===== config.mk =====
export PLATFORM = ihp-sg13g2
export DESIGN_NAME = bus_arbiter_flat
export DESIGN_NICKNAME = d
export VERILOG_FILES = /design/src/rtl/bus_arbiter_if.sv /design/src/rtl/bus_arbiter.sv /design/src/flat_wrapper.sv
export SDC_FILE = /design/constraint.sdc
export NUM_CORES = 1
export LEC_CHECK = 0
export BUFFER_PORTS_ARGS = -buffer_cell sg13g2_buf_2
export CORE_MARGIN = 20
export CORE_UTILIZATION = 49
export CTS_BUF_LIST = sg13g2_buf_16
export DETAILED_ROUTE_END_ITERATION = 6
export GPL_TIMING_DRIVEN = 1
export PLACE_DENSITY = 0.85
export SYNTH_ARGS = -nofsm -noshare
export SYNTH_HDL_FRONTEND = slang
export SYNTH_SLANG_ARGS = --single-unit
export TNS_END_PERCENT = 100

===== constraint.sdc =====
create_clock -name clk -period 1.2 [get_ports clk]
set_input_delay 0.06 -clock clk [delete_from_list [all_inputs] [get_ports clk]]
set_output_delay 0.06 -clock clk [all_outputs]
set_load 0.01 [all_outputs]

===== src/rtl/bus_arbiter_if.sv =====
// bus_arbiter_if: two master request ports plus the shared bridge port of the arbiter
interface bus_arbiter_if;
   logic        m0_req, m1_req;
   logic [31:0] m0_addr, m1_addr;
   logic [31:0] m0_wdata, m1_wdata;
   logic [3:0]  m0_byteen, m1_byteen;
   logic        m0_ack, m1_ack;
   logic        m0_err, m1_err;
   logic [31:0] m_rdata;
   logic [31:0] br_addr, br_wdata, br_rdata;
   logic [3:0]  br_byteen;
   logic        busy;
   modport slave (
      input  m0_req, m1_req, m0_addr, m1_addr, m0_wdata, m1_wdata, m0_byteen, m1_byteen, br_rdata,
      output m0_ack, m1_ack, m0_err, m1_err, m_rdata, br_addr, br_wdata, br_byteen, busy
   );
   modport master (
      output m0_req, m1_req, m0_addr, m1_addr, m0_wdata, m1_wdata, m0_byteen, m1_byteen, br_rdata,
      input  m0_ack, m1_ack, m0_err, m1_err, m_rdata, br_addr, br_wdata, br_byteen, busy
   );
endinterface


===== src/rtl/bus_arbiter.sv =====
// bus_arbiter: round-robin two-master arbiter with address decode in front of the system bridge
module bus_arbiter #(
   parameter logic [31:0] DM_TOP   = 32'h2fff,
   parameter logic [31:0] TC1_BASE = 32'h7f00,
   parameter logic [31:0] TC2_BASE = 32'h7f10,
   parameter logic [31:0] IG_ADDR  = 32'h7f20
) (
   input logic          clk,
   input logic          reset,
   bus_arbiter_if.slave bus
);
   typedef enum logic [1:0] {IDLE, ISSUE, RESP} state_t;
   state_t      state, state_nx;
   logic        last, win, win_nx, grant;
   logic [31:0] addr, wdata, rdata;
   logic [3:0]  byteen;
   logic        tc_hit, mapped, err;
   // next-state, arbitration and decode of the latched transaction
   always_comb begin
      grant    = bus.m0_req | bus.m1_req;
      win_nx   = bus.m1_req & (~bus.m0_req | ~last);
      state_nx = state == IDLE ? (grant ? ISSUE : IDLE) : state == ISSUE ? RESP : IDLE;
      tc_hit   = (addr >= TC1_BASE && addr <= TC1_BASE + 32'hb) ||
                 (addr >= TC2_BASE && addr <= TC2_BASE + 32'hb);
      mapped   = addr <= DM_TOP || tc_hit || addr == IG_ADDR;
      err      = ~mapped | (tc_hit & byteen != 4'h0 & byteen != 4'hf);
   end
   // state register; reset returns to IDLE at once so an in-flight write is dropped
   always_ff @(posedge clk or negedge reset) begin
      if (!reset) state <= IDLE;
      else state <= state_nx;
   end
   // winner latches, read capture and round-robin pointer
   always_ff @(posedge clk or negedge reset) begin
      if (!reset) begin
         win    <= 1'b0;
         addr   <= '0;
         wdata  <= '0;
         byteen <= '0;
         rdata  <= '0;
         last   <= 1'b1;
      end else begin
         if (state == IDLE && grant) begin
            win    <= win_nx;
            addr   <= win_nx ? bus.m1_addr : bus.m0_addr;
            wdata  <= win_nx ? bus.m1_wdata : bus.m0_wdata;
            byteen <= win_nx ? bus.m1_byteen : bus.m0_byteen;
         end
         if (state == ISSUE) rdata <= err ? '0 : bus.br_rdata;
         if (state == RESP) last <= win;
      end
   end
   assign bus.br_addr   = addr;
   assign bus.br_wdata  = wdata;
   assign bus.br_byteen = (state == ISSUE && !err) ? byteen : 4'h0;
   assign bus.m0_ack    = state == RESP && !win;
   assign bus.m1_ack    = state == RESP && win;
   assign bus.m0_err    = bus.m0_ack & err;
   assign bus.m1_err    = bus.m1_ack & err;
   assign bus.m_rdata   = rdata;
   assign bus.busy      = state != IDLE;
endmodule


===== src/flat_wrapper.sv =====
// flat-port wrapper written by rule: the top's interface ports become plain ports
module bus_arbiter_flat 
#(
   parameter logic [31:0] DM_TOP   = 32'h2fff,
   parameter logic [31:0] TC1_BASE = 32'h7f00,
   parameter logic [31:0] TC2_BASE = 32'h7f10,
   parameter logic [31:0] IG_ADDR  = 32'h7f20
)
  (clk, reset, bus_m0_req, bus_m1_req, bus_m0_addr, bus_m1_addr, bus_m0_wdata, bus_m1_wdata, bus_m0_byteen, bus_m1_byteen, bus_br_rdata, bus_m0_ack, bus_m1_ack, bus_m0_err, bus_m1_err, bus_m_rdata, bus_br_addr, bus_br_wdata, bus_br_byteen, bus_busy);
  bus_arbiter_if bus_i ();
  input logic clk;
  input logic reset;
  input wire logic [$bits(bus_i.m0_req)-1:0] bus_m0_req;
  input wire logic [$bits(bus_i.m1_req)-1:0] bus_m1_req;
  input wire logic [$bits(bus_i.m0_addr)-1:0] bus_m0_addr;
  input wire logic [$bits(bus_i.m1_addr)-1:0] bus_m1_addr;
  input wire logic [$bits(bus_i.m0_wdata)-1:0] bus_m0_wdata;
  input wire logic [$bits(bus_i.m1_wdata)-1:0] bus_m1_wdata;
  input wire logic [$bits(bus_i.m0_byteen)-1:0] bus_m0_byteen;
  input wire logic [$bits(bus_i.m1_byteen)-1:0] bus_m1_byteen;
  input wire logic [$bits(bus_i.br_rdata)-1:0] bus_br_rdata;
  output wire logic [$bits(bus_i.m0_ack)-1:0] bus_m0_ack;
  output wire logic [$bits(bus_i.m1_ack)-1:0] bus_m1_ack;
  output wire logic [$bits(bus_i.m0_err)-1:0] bus_m0_err;
  output wire logic [$bits(bus_i.m1_err)-1:0] bus_m1_err;
  output wire logic [$bits(bus_i.m_rdata)-1:0] bus_m_rdata;
  output wire logic [$bits(bus_i.br_addr)-1:0] bus_br_addr;
  output wire logic [$bits(bus_i.br_wdata)-1:0] bus_br_wdata;
  output wire logic [$bits(bus_i.br_byteen)-1:0] bus_br_byteen;
  output wire logic [$bits(bus_i.busy)-1:0] bus_busy;
  assign bus_i.m0_req = bus_m0_req;
  assign bus_i.m1_req = bus_m1_req;
  assign bus_i.m0_addr = bus_m0_addr;
  assign bus_i.m1_addr = bus_m1_addr;
  assign bus_i.m0_wdata = bus_m0_wdata;
  assign bus_i.m1_wdata = bus_m1_wdata;
  assign bus_i.m0_byteen = bus_m0_byteen;
  assign bus_i.m1_byteen = bus_m1_byteen;
  assign bus_i.br_rdata = bus_br_rdata;
  assign bus_m0_ack = bus_i.m0_ack;
  assign bus_m1_ack = bus_i.m1_ack;
  assign bus_m0_err = bus_i.m0_err;
  assign bus_m1_err = bus_i.m1_err;
  assign bus_m_rdata = bus_i.m_rdata;
  assign bus_br_addr = bus_i.br_addr;
  assign bus_br_wdata = bus_i.br_wdata;
  assign bus_br_byteen = bus_i.br_byteen;
  assign bus_busy = bus_i.busy;
  bus_arbiter #(.DM_TOP(DM_TOP), .TC1_BASE(TC1_BASE), .TC2_BASE(TC2_BASE), .IG_ADDR(IG_ADDR)) u_core (.clk(clk), .reset(reset), .bus(bus_i));
endmodule

==> impl_metrics.py, run 1 <==
metrics = {
    "setup_path": {
        "arrival_ns": 1.40,
        "cpPeakStageDelay_ns": 0.19,
        "cp-end-kind": "output port",
        "cp_num_buf_inv": 4,
        "path_max_fanout": 5,
        "crit_top_cell": "buf_2",
        "slowest_stage": "and4_1",
        "worstPathRequired_ns": 1.14,
        "worstPathCellList": "nand2b_2 -> nor4_2 -> buf_2 -> and4_1 -> buf_8 -> nor3_2 -> buf_1 -> nor2b_1 -> buf_2",
        "r2r-start": "u_core.bus.br_addr[7]",
        "critical_path.startpoint": "u_core.bus.br_addr[7]",
        "crit_type": "flop to output port",
        "startpoint_type": "flop",
        "critPathTopFamily": "simple AND/OR/NAND/NOR gates",
    },
    "sta": {
        "slew_headroom_pct": 90.9,
        "grt_setup_unrepaired": "yes",
        "setup_violations": 38,
        "fmax_ghz": 0.686,
        "drv_fanout": 1,
        "drv_slew": 0,
        "finalCritPeriodShare_pct": 121,
        "tightestPinTransition_ns": 0.228,
        "hold_violations": 0,
        "skew_ns": 0.00974,
        "worst_hold_slack_ns": 0.0517,
        "fin_ws_ns": -0.258,
        "fin_crit_ns": 1.46,
    },
    "yosys": {
        "ys_types": 25,
        "synth_area_leaders": "dfrbpq_1 52%, a21oi_1 13%, nor4_2 6.9%",
        "syn_nets": 732,
        "synth_top_area_share_pct": 52.1,
        "synth_seq_cells": 104,
        "synth_flop_cell": "dfrbpq_1",
        "synthCells": 560,
        "syn_area_um2": 9770,
        "ys_warn_count": 1,
        "yosys.area.top_type": "dfrbpq_1",
        "ys_seq_area_share_pct": 52.1,
        "postSynthAreaPerCell_um2": 17.5,
    },
    "global_route": {
        "grt_pass1_wl_mm": 41.8,
        "antenna_found_initial": 0,
        "grt_overflow_total": 0,
        "grt_max_degree": 17,
        "track_usage_pct": 11.4,
        "grt_pass1_vias": 5556,
    },
    "floorplan": {
        "taps": 0,
        "rows": 36,
        "io_pins": 277,
        "initial_core_util_pct": 51.1,
        "die_h_um": 181,
        "core_area_um2": 19100,
        "die-area_um2": 32800,
        "die_w_um": 181,
    },
    "hold_path": {
        "min_from": "bus_m1_wdata[2]",
        "worstHoldPathType": "input pin to flop",
    },
    "placed_design": {
        "gp_routability_congestion": 0.658,
        "post-dp-hpwl_mm": 23.1,
        "portBuffers": 276,
        "place_area_um2": 12900,
    },
    "routing": {
        "wl_mm": 28.3,
        "vias": 5359,
        "first_pass_iters": 4,
        "drc": 0,
        "drt-initial-drc-count": 241,
        "wl_per_cell_um": 30.3,
        "viasPerCell": 5.73,
        "antenna_left": 0,
    },
    "status": {
        "violations": "max-fanout violations, negative setup slack",
        "outcome": "finished with violations",
    },
    "finish": {
        "fin_nets": 1101,
        "layout-drive-gt1-share_pct": 40.5,
        "nFillCells": 799,
        "area_growth_pct": 43.9,
        "final_area_um2": 14100,
        "final_common_cell": "buf_2",
        "layout_common_cells": "294 x buf_2, 136 x a21oi_1, 101 x dfrbpq_1",
        "regArea_um2": 5100,
        "diodes": 0,
        "multiInputGateArea_um2": 4070,
    },
    "flow_run": {
        "drv_cap": 0,
    },
    "power": {
        "internal-power_mw": 10.4,
        "leakage_nw": 447,
        "power_frac_comb_pct": 30.4,
        "p_seq_share_pct": 47.8,
        "p_clk_share_pct": 21.7,
        "irDropWorstVdd_uv": 10100,
        "p_switching_mw": 3.81,
        "switching_share_pct": 26.8,
        "power.density_nw_per_um2": 1010,
    },
    "clocking": {
        "cts_tree": "done",
        "root_buffer": "buf_16",
        "htree_num_levels": 4,
        "clockBufferDepth": 2,
        "clock_latency_ns": 0.22,
        "path_clk_slew_ns": 0.03,
        "clock-sinks": 104,
        "hold_buffers": 0,
        "cts_buffers": 17,
    },
}
-- power groups by stage --
stage	registers [mW]	clock network, mW	logic [mW]
after global routing	6.92	3.24	4.71
after floorplan	6.94	0	1.84
after global placement	6.77	0	3.96
after detailed placement	6.82	0	4.09
final	6.82	3.10	4.34
after CTS	6.82	3.12	4.22
-- layer usage --
metal	track usage (%)	up-vias	part of all wire, %	routed length (um)
Metal5	0	-	0	0
Metal4	0.0409	0	1.6	441
Metal3	18.5	117	47	13200
Metal2	28.2	2507	52	14700
Metal1	-	2735	-	-
-- layout make-up --
class                   count  area share, %
repair buffers            396           27.6
flip-flops and latches    104           36.3
clock inverters             8          0.310
multi-input cells         373           29.0
inverters                  37           1.44
clock buffers              17           5.48
-- final timing paths --
| kind | to | slack, ns | cells past startpoint |
|---|---|---|---|
| max | bus_m1_err | -0.26 | 9 |
| min | u_core.bus.br_wdata[2] | 0.05 | 3 |
| max reg2reg | u_core.bus.m_rdata[20] | -0.25 | 9 |
| min reg2reg | u_core.bus.br_wdata[25] | 0.30 | 2 |
| max in group asynchronous | u_core.bus.br_addr[15] | 0.64 | 3 |
| min in group asynchronous | u_core.bus.br_wdata[19] | 0.11 | 1 |
-- kinds of logic (layout without fill, tap and decap cells) --
group	count (synthesis)	in the layout	synth area share, %
flip-flops	104	104	52.1
AND/OR/NAND/NOR	197	197	21.5
AO/OA/AOI/OAI	143	143	13.4
buffers and inverters	83	458	6.89
multiplexers	33	33	6.13
-- tightest hold or removal path, delay by kind of cell --
family	cells	cell delay (ns)
compound gates	2	0.11
buf+inv	1	0.06
-- synth_stat cells, drive strengths merged (2+ instances only) --
master  instances
a21o            2
a21oi         137
and2           67
and3            4
and4            2
buf            46
dfrbpq        104
inv            37
mux2           33
nand2           2
nand2b          4
nand4           2
nor2           72
nor2b           3
nor4           38
o21ai           3
-- what timing repair did --
item                                   in CTS  in global routing
pin swaps                                  18                 24
setup buffers                               7                  2
resized for setup                          16                 12
setup endpoints to repair                  38                 58
endpoints found under the hold margin       0                  0
-- registers in the layout, indices dropped and copies added, names as in the netlist --
register and flops:
u_core.bus.br_addr 32, u_core.bus.br_wdata 32, u_core.bus.m_rdata 32, u_core.byteen 4, u_core.state 2, u_core.last 1, u_core.win 1
-- per-stage QoR --
| step | setup TNS, ns | cells | total power [mW] | utilization (%) | worst slack (ns) |
|---|---|---|---|---|---|
| global route | -7.72 | 935 | 14.9 | 73.5 | -0.321 |
| finish | -5.68 | 935 | 14.2 | 73.5 | -0.258 |
| global placement | -0.0248 | 902 | 10.7 | 67.4 | -0.0116 |
| floorplan | 0 | 560 | 8.78 | - | 0.0490 |
| CTS | -4.38 | 934 | 14.2 | 73.0 | -0.234 |
| detailed placement | -3.20 | 902 | 10.9 | 67.4 | -0.136 |
Power figures use the tool's default switching activity.
==> run 2, diff against run 1 <==
==> constraint.sdc (replaced) <==
create_clock -name clk -period 1.2 [get_ports clk]
set_input_delay 0.06 -clock clk [delete_from_list [all_inputs] [get_ports clk]]
set_output_delay 0.06 -clock clk [all_outputs]
set_load 0.1 [all_outputs]
==> run 2 against run 1 <==
The run still ends with max-fanout violations, negative setup slack unresolved. Critical path depth up 1. Total power increased by 27%. Clock skew is essentially flat. Non-clock buffer count up 4. Flip-flop and latch count unchanged. Design area increased by 2.1%. Sequential power rose by 0.7%. Fmax decreased by 3.4%. Count of clock-buffer cells in the layout unchanged. Routed wire length is 3.2% higher. Via count up 0.28%. Final cell count rose by 1.2%.
==> impl_metrics.py, run 2 (synthesis gave the netlist of run 1 again) <==
metrics = {
    "status": {
        "outcome": "finished with violations",
        "violations": "max-fanout violations, negative setup slack",
    },
    "placed_design": {
        "portBuffers": 276,
        "dp_slack_ns": -0.0328,
        "place_area_um2": 13200,
        "gp_routability_congestion": 0.655,
        "dpl.cell_count": 909,
        "post-dp-hpwl_mm": 23.3,
    },
    "finish": {
        "final_common_cell": "buf_2",
        "layout_common_cells": "291 x buf_2, 137 x a21oi_1, 77 x buf_1",
        "fin_nets": 1105,
        "final_area_um2": 14400,
        "finalNonFillerCells": 946,
        "diodes": 0,
        "layout-drive-gt1-share_pct": 44.0,
        "utilization_pct": 75.0,
        "area_growth_pct": 46.9,
        "nFillCells": 771,
    },
    "power": {
        "leakage_nw": 438,
        "irDropWorstVdd_uv": 22700,
        "power.total_mw": 18.1,
        "power.density_nw_per_um2": 1260,
    },
    "sta": {
        "worst_hold_slack_ns": 0.0569,
        "skew_ns": 0.00969,
        "fin_ws_ns": -0.309,
        "setup_tns_ns": -8.99,
        "slew_headroom_pct": 90.8,
        "finalCritPeriodShare_pct": 126,
        "fin_crit_ns": 1.51,
        "tightestPinTransition_ns": 0.230,
        "drv_slew": 0,
        "fmax_ghz": 0.663,
        "hold_violations": 0,
        "setup_violations": 38,
        "drv_fanout": 1,
        "grt_setup_unrepaired": "yes",
    },
    "setup_path": {
        "worstPathCellList": "nand4_1 -> nor4_2 -> a22oi_1 -> buf_4 -> buf_1 -> buf_8 -> buf_16 -> buf_16 -> nor4_2 -> mux2_1",
        "path_depth": 10,
        "path_max_fanout": 8,
        "crit_type": "flop to flop",
        "critPathTopFamily": "simple AND/OR/NAND/NOR gates",
        "r2r-start": "u_core.bus.br_addr[13]",
        "reg2regPathDepth": 10,
        "slowest_stage": "dfrbpq_2",
        "cp_num_buf_inv": 5,
        "cpPeakStageDelay_ns": 0.19,
        "r2r_end": "u_core.bus.m_rdata[0]",
        "worstPathRequired_ns": 1.29,
        "cp-end-kind": "flop",
        "startpoint_type": "flop",
        "arrival_ns": 1.60,
        "reg2reg_slack_ns": -0.31,
    },
    "routing": {
        "first_pass_iters": 4,
        "wl_per_cell_um": 30.9,
        "drt-initial-drc-count": 365,
        "wl_mm": 29.2,
        "viasPerCell": 5.68,
        "drc": 0,
        "antenna_left": 0,
        "vias": 5374,
    },
    "clocking": {
        "cts_buffers": 17,
        "clockBufferDepth": 2,
        "clock_latency_ns": 0.22,
        "clock-sinks": 104,
        "path_clk_slew_ns": 0.03,
        "root_buffer": "buf_16",
        "cts_tree": "done",
        "htree_num_levels": 4,
    },
    "floorplan": {
        "io_pins": 277,
        "die-area_um2": 32800,
        "rows": 36,
        "die_h_um": 181,
        "initial_core_util_pct": 51.1,
        "die_w_um": 181,
        "taps": 0,
        "core_area_um2": 19100,
    },
    "hold_path": {
        "min_from": "bus_m1_addr[18]",
        "worstHoldPathType": "input pin to flop",
        "hold_depth": 3,
        "hold-path-endpoint": "u_core.bus.br_addr[18]",
    },
    "global_route": {
        "grt_overflow_total": 0,
        "track_usage_pct": 11.4,
        "grt_pass1_vias": 5497,
        "grt_max_degree": 17,
        "antenna_found_initial": 0,
        "grt_pass1_wl_mm": 41.5,
    },
    "flow_run": {
        "drv_cap": 0,
    },
}
-- run 2: cell types whose count changed in the layout (fill, tap and decap cells not counted), sizes merged --
cell,delta
inv,+7
buf,+4
-- run 2: timing repair --
action | 4_1_cts | 5_1_grt
cloned | 0 | 0
pin swaps | 21 | 12
hold buffers | 0 | 0
resized for setup | 26 | 9
setup endpoints to repair | 20 | 45
setup buffers | 4 | 2
hold endpoints to repair | 0 | 0
-- run 2: worst register-to-register path, stage by stage (launching register included) --
cell and delay, ns:
dfrbpq_2 0.19, nand4_1 0.17, nor4_2 0.17, a22oi_1 0.12
buf_4 0.10, buf_1 0.08, buf_8 0.08, buf_16 0.08
buf_16 0.08, nor4_2 0.16, mux2_1 0.15
-- run 2: worst max path at each step --
stage                                 startpoint                     end  slack, ns
after floorplan           u_core.bus.br_addr[13]        bus_br_byteen[0]      -0.17
after global routing      u_core.bus.br_addr[13]   u_core.bus.m_rdata[0]      -0.40
after global placement     u_core.bus.br_addr[2]  u_core.bus.m_rdata[21]       0.03
final                     u_core.bus.br_addr[13]   u_core.bus.m_rdata[0]      -0.31
after CTS                 u_core.bus.br_addr[13]        bus_br_byteen[2]      -0.19
after detailed placement  u_core.bus.br_addr[15]  u_core.bus.m_rdata[29]      -0.03
-- run 2: final cells by class --
cell class / count / area [um^2] / area share [%]
multi-input combinational: 373 / 4060 / 28.3
timing repair buffer: 400 / 4090 / 28.5
inverter: 37 / 203 / 1.42
clock buffer: 17 / 771 / 5.37
clock inverter: 15 / 81.6 / 0.569
sequential: 104 / 5150 / 35.9
-- run 2: report_power, final --
| group | internal (mW) | switching [mW] |
|---|---|---|
| Sequential | 6.40 | 0.468 |
| Combinational | 2.24 | 5.86 |
| Clock | 2.08 | 1.04 |
| Total | 10.7 | 7.37 |
-- run 2: per-layer routing --
layer | up-vias | global-route usage [%] | wire length (um)
Metal1 | 2753 | - | -
Metal2 | 2453 | 28.4 | 15200
Metal3 | 168 | 18.1 | 13000
Metal4 | 0 | 0.259 | 997
Metal5 | - | 0 | 0
==> run 3, diff against run 2 <==
--- a/config.mk
+++ b/config.mk
@@ -8,7 +8,6 @@
 export BUFFER_PORTS_ARGS = -buffer_cell sg13g2_buf_2
 export CORE_MARGIN = 20
 export CORE_UTILIZATION = 49
-export CTS_BUF_LIST = sg13g2_buf_16
 export DETAILED_ROUTE_END_ITERATION = 6
 export GPL_TIMING_DRIVEN = 1
 export PLACE_DENSITY = 0.85
==> run 3 against run 2 <==
The flow still finishes with violations (max-fanout violations, negative setup slack). Utilization up 5.1 points. Design area up 6.7%. Sequential share of layout area down 2.3 points. Die area unchanged. Highest routed layer is now Metal5.
==> impl_metrics.py, run 3 (synthesis gave the netlist of run 1 again) <==
metrics = {
    "sta": {
        "fmax_ghz": 0.662,
        "finalCritPeriodShare_pct": 126,
        "drv_fanout": 1,
        "slew_headroom_pct": 90.7,
        "drv_slew": 0,
        "skew_ns": 0.00954,
        "fin_ws_ns": -0.311,
        "hold_violations": 0,
        "setup_violations": 38,
        "fin_crit_ns": 1.51,
        "tightestPinTransition_ns": 0.234,
        "grt_setup_unrepaired": "yes",
    },
    "hold_path": {
        "worstHoldPathType": "input pin to flop",
        "min_from": "bus_m1_addr[26]",
        "hold-path-endpoint": "u_core.bus.br_addr[26]",
        "hold_depth": 3,
    },
    "placed_design": {
        "post-dp-hpwl_mm": 23.3,
        "place_area_um2": 13200,
        "gp_routability_congestion": 0.655,
        "portBuffers": 276,
    },
    "setup_path": {
        "path_max_fanout": 5,
        "worstPathCellList": "nand2b_1 -> nor4_2 -> buf_1 -> and4_1 -> buf_8 -> nor3_2 -> buf_2 -> nor2b_2 -> buf_16",
        "cp_num_buf_inv": 4,
        "r2r_end": "u_core.bus.m_rdata[19]",
        "reg2reg_slack_ns": -0.14,
        "arrival_ns": 1.45,
        "startpoint_type": "flop",
        "r2r-start": "u_core.bus.br_addr[2]",
        "critPathTopFamily": "simple AND/OR/NAND/NOR gates",
        "slowest_stage": "dfrbpq_2",
        "path_depth": 9,
        "cpPeakStageDelay_ns": 0.18,
        "worstPathRequired_ns": 1.14,
        "crit_type": "flop to output port",
        "reg2regPathDepth": 9,
        "cp-end-kind": "output port",
    },
    "finish": {
        "regArea_um2": 5150,
        "layout_common_cells": "294 x buf_2, 137 x a21oi_1, 81 x buf_1",
        "final_area_um2": 15300,
        "final_common_cell": "buf_2",
        "area_growth_pct": 56.8,
        "layout-drive-gt1-share_pct": 41.8,
        "diodes": 0,
        "nFillCells": 667,
        "fin_nets": 1163,
        "multiInputGateArea_um2": 4080,
    },
    "power": {
        "leakage_nw": 405,
        "power.density_nw_per_um2": 1190,
        "power.total_mw": 18.2,
        "irDropWorstVdd_uv": 16900,
    },
    "global_route": {
        "track_usage_pct": 12.5,
        "antenna_found_initial": 0,
        "grt_overflow_total": 0,
        "grt_pass1_vias": 5860,
        "grt_max_degree": 17,
        "grt_pass1_wl_mm": 45.4,
    },
    "floorplan": {
        "taps": 0,
        "die-area_um2": 32800,
        "core_area_um2": 19100,
        "io_pins": 277,
        "rows": 36,
        "die_w_um": 181,
        "initial_core_util_pct": 51.1,
        "die_h_um": 181,
    },
    "clocking": {
        "path_clk_slew_ns": 0.03,
        "cts_buffers": 17,
        "root_buffer": "buf_8",
        "cts_tree": "done",
        "htree_num_levels": 4,
        "clock-sinks": 104,
        "clockBufferDepth": 2,
        "clock_latency_ns": 0.30,
    },
    "routing": {
        "drt-initial-drc-count": 452,
        "vias": 5950,
        "drc": 0,
        "first_pass_iters": 4,
        "viasPerCell": 5.93,
        "wl_mm": 32.5,
        "antenna_left": 0,
        "wl_per_cell_um": 32.4,
    },
    "status": {
        "outcome": "finished with violations",
        "violations": "max-fanout violations, negative setup slack",
    },
    "flow_run": {
        "drv_cap": 0,
    },
}
==> run 3: cell types whose count changed in the layout (fill, tap and decap cells not counted), sizes merged <==
| cell | previous run | this run |
|---|---|---|
| buf | 417 | 424 |
| dlygate4sd3 | 0 | 58 |
| inv | 52 | 45 |
==> run 3: final cells by class <==
type / instances / area share (%)
flip-flops and latches: 104 / 33.6
repair buffers: 458 / 33.0
clock inverters: 8 / 0.284
multi-input cells: 373 / 26.6
clock buffers: 24 / 5.22
inverters: 37 / 1.35
==> run 3: stage by stage <==
step                      hold slack, ns  utilization (%)  TNS, ns  cells  setup WS [ns]
after floorplan                    0.157                -    -2.93    560         -0.165
after global placement             0.269             68.8        0    908         0.0293
after detailed placement           0.273             68.8  -0.0612    909        -0.0328
after CTS                       0.000813             78.6    -5.32   1001         -0.281
after global routing            -0.00912             80.1    -7.02   1004         -0.410
final                            0.00582             80.1    -4.42   1004         -0.311
==> run 3: power by group <==
group          internal [mW]  switching, mW
clock                   2.08           1.04
sequential              6.39          0.491
combinational           2.30           5.93
total                   10.8           7.46
==> run 3: metal layers <==
metal | global-route usage [%] | wire length, um | share of wire, % | up-vias
Metal5 | 0 | 11 | 0.034 | -
Metal4 | 1.31 | 2350 | 7.2 | 2
Metal3 | 18.4 | 13800 | 42 | 320
Metal2 | 32.2 | 16400 | 50 | 2751
Metal1 | - | - | - | 2877
==> run 3: timing repair <==
| action | CTS | global route |
|---|---|---|
| setup endpoints to repair | 20 | 48 |
| hold buffers | 57 | 1 |
| pin swaps | 2 | 24 |
| setup buffers | 3 | 3 |
| cloned | 0 | 0 |
| resized for setup | 13 | 30 |
| endpoints found under the hold margin | 54 | 1 |
==> run 3: worst max path at each step <==
stage / startpoint / to
6_report: u_core.bus.br_addr[7] / bus_m0_err
5_1_grt: u_core.bus.br_addr[13] / bus_m0_err
4_1_cts: u_core.bus.br_addr[13] / bus_br_byteen[1]
3_5_place_dp: u_core.bus.br_addr[15] / u_core.bus.m_rdata[29]
3_3_place_gp: u_core.bus.br_addr[2] / u_core.bus.m_rdata[21]
2_1_floorplan: u_core.bus.br_addr[13] / bus_br_byteen[0]
==> run 3: tightest hold or removal path, cell delays in order <==
cell and delay, ns:
buf_2 0.06, a21oi_1 0.08, a21oi_1 0.07
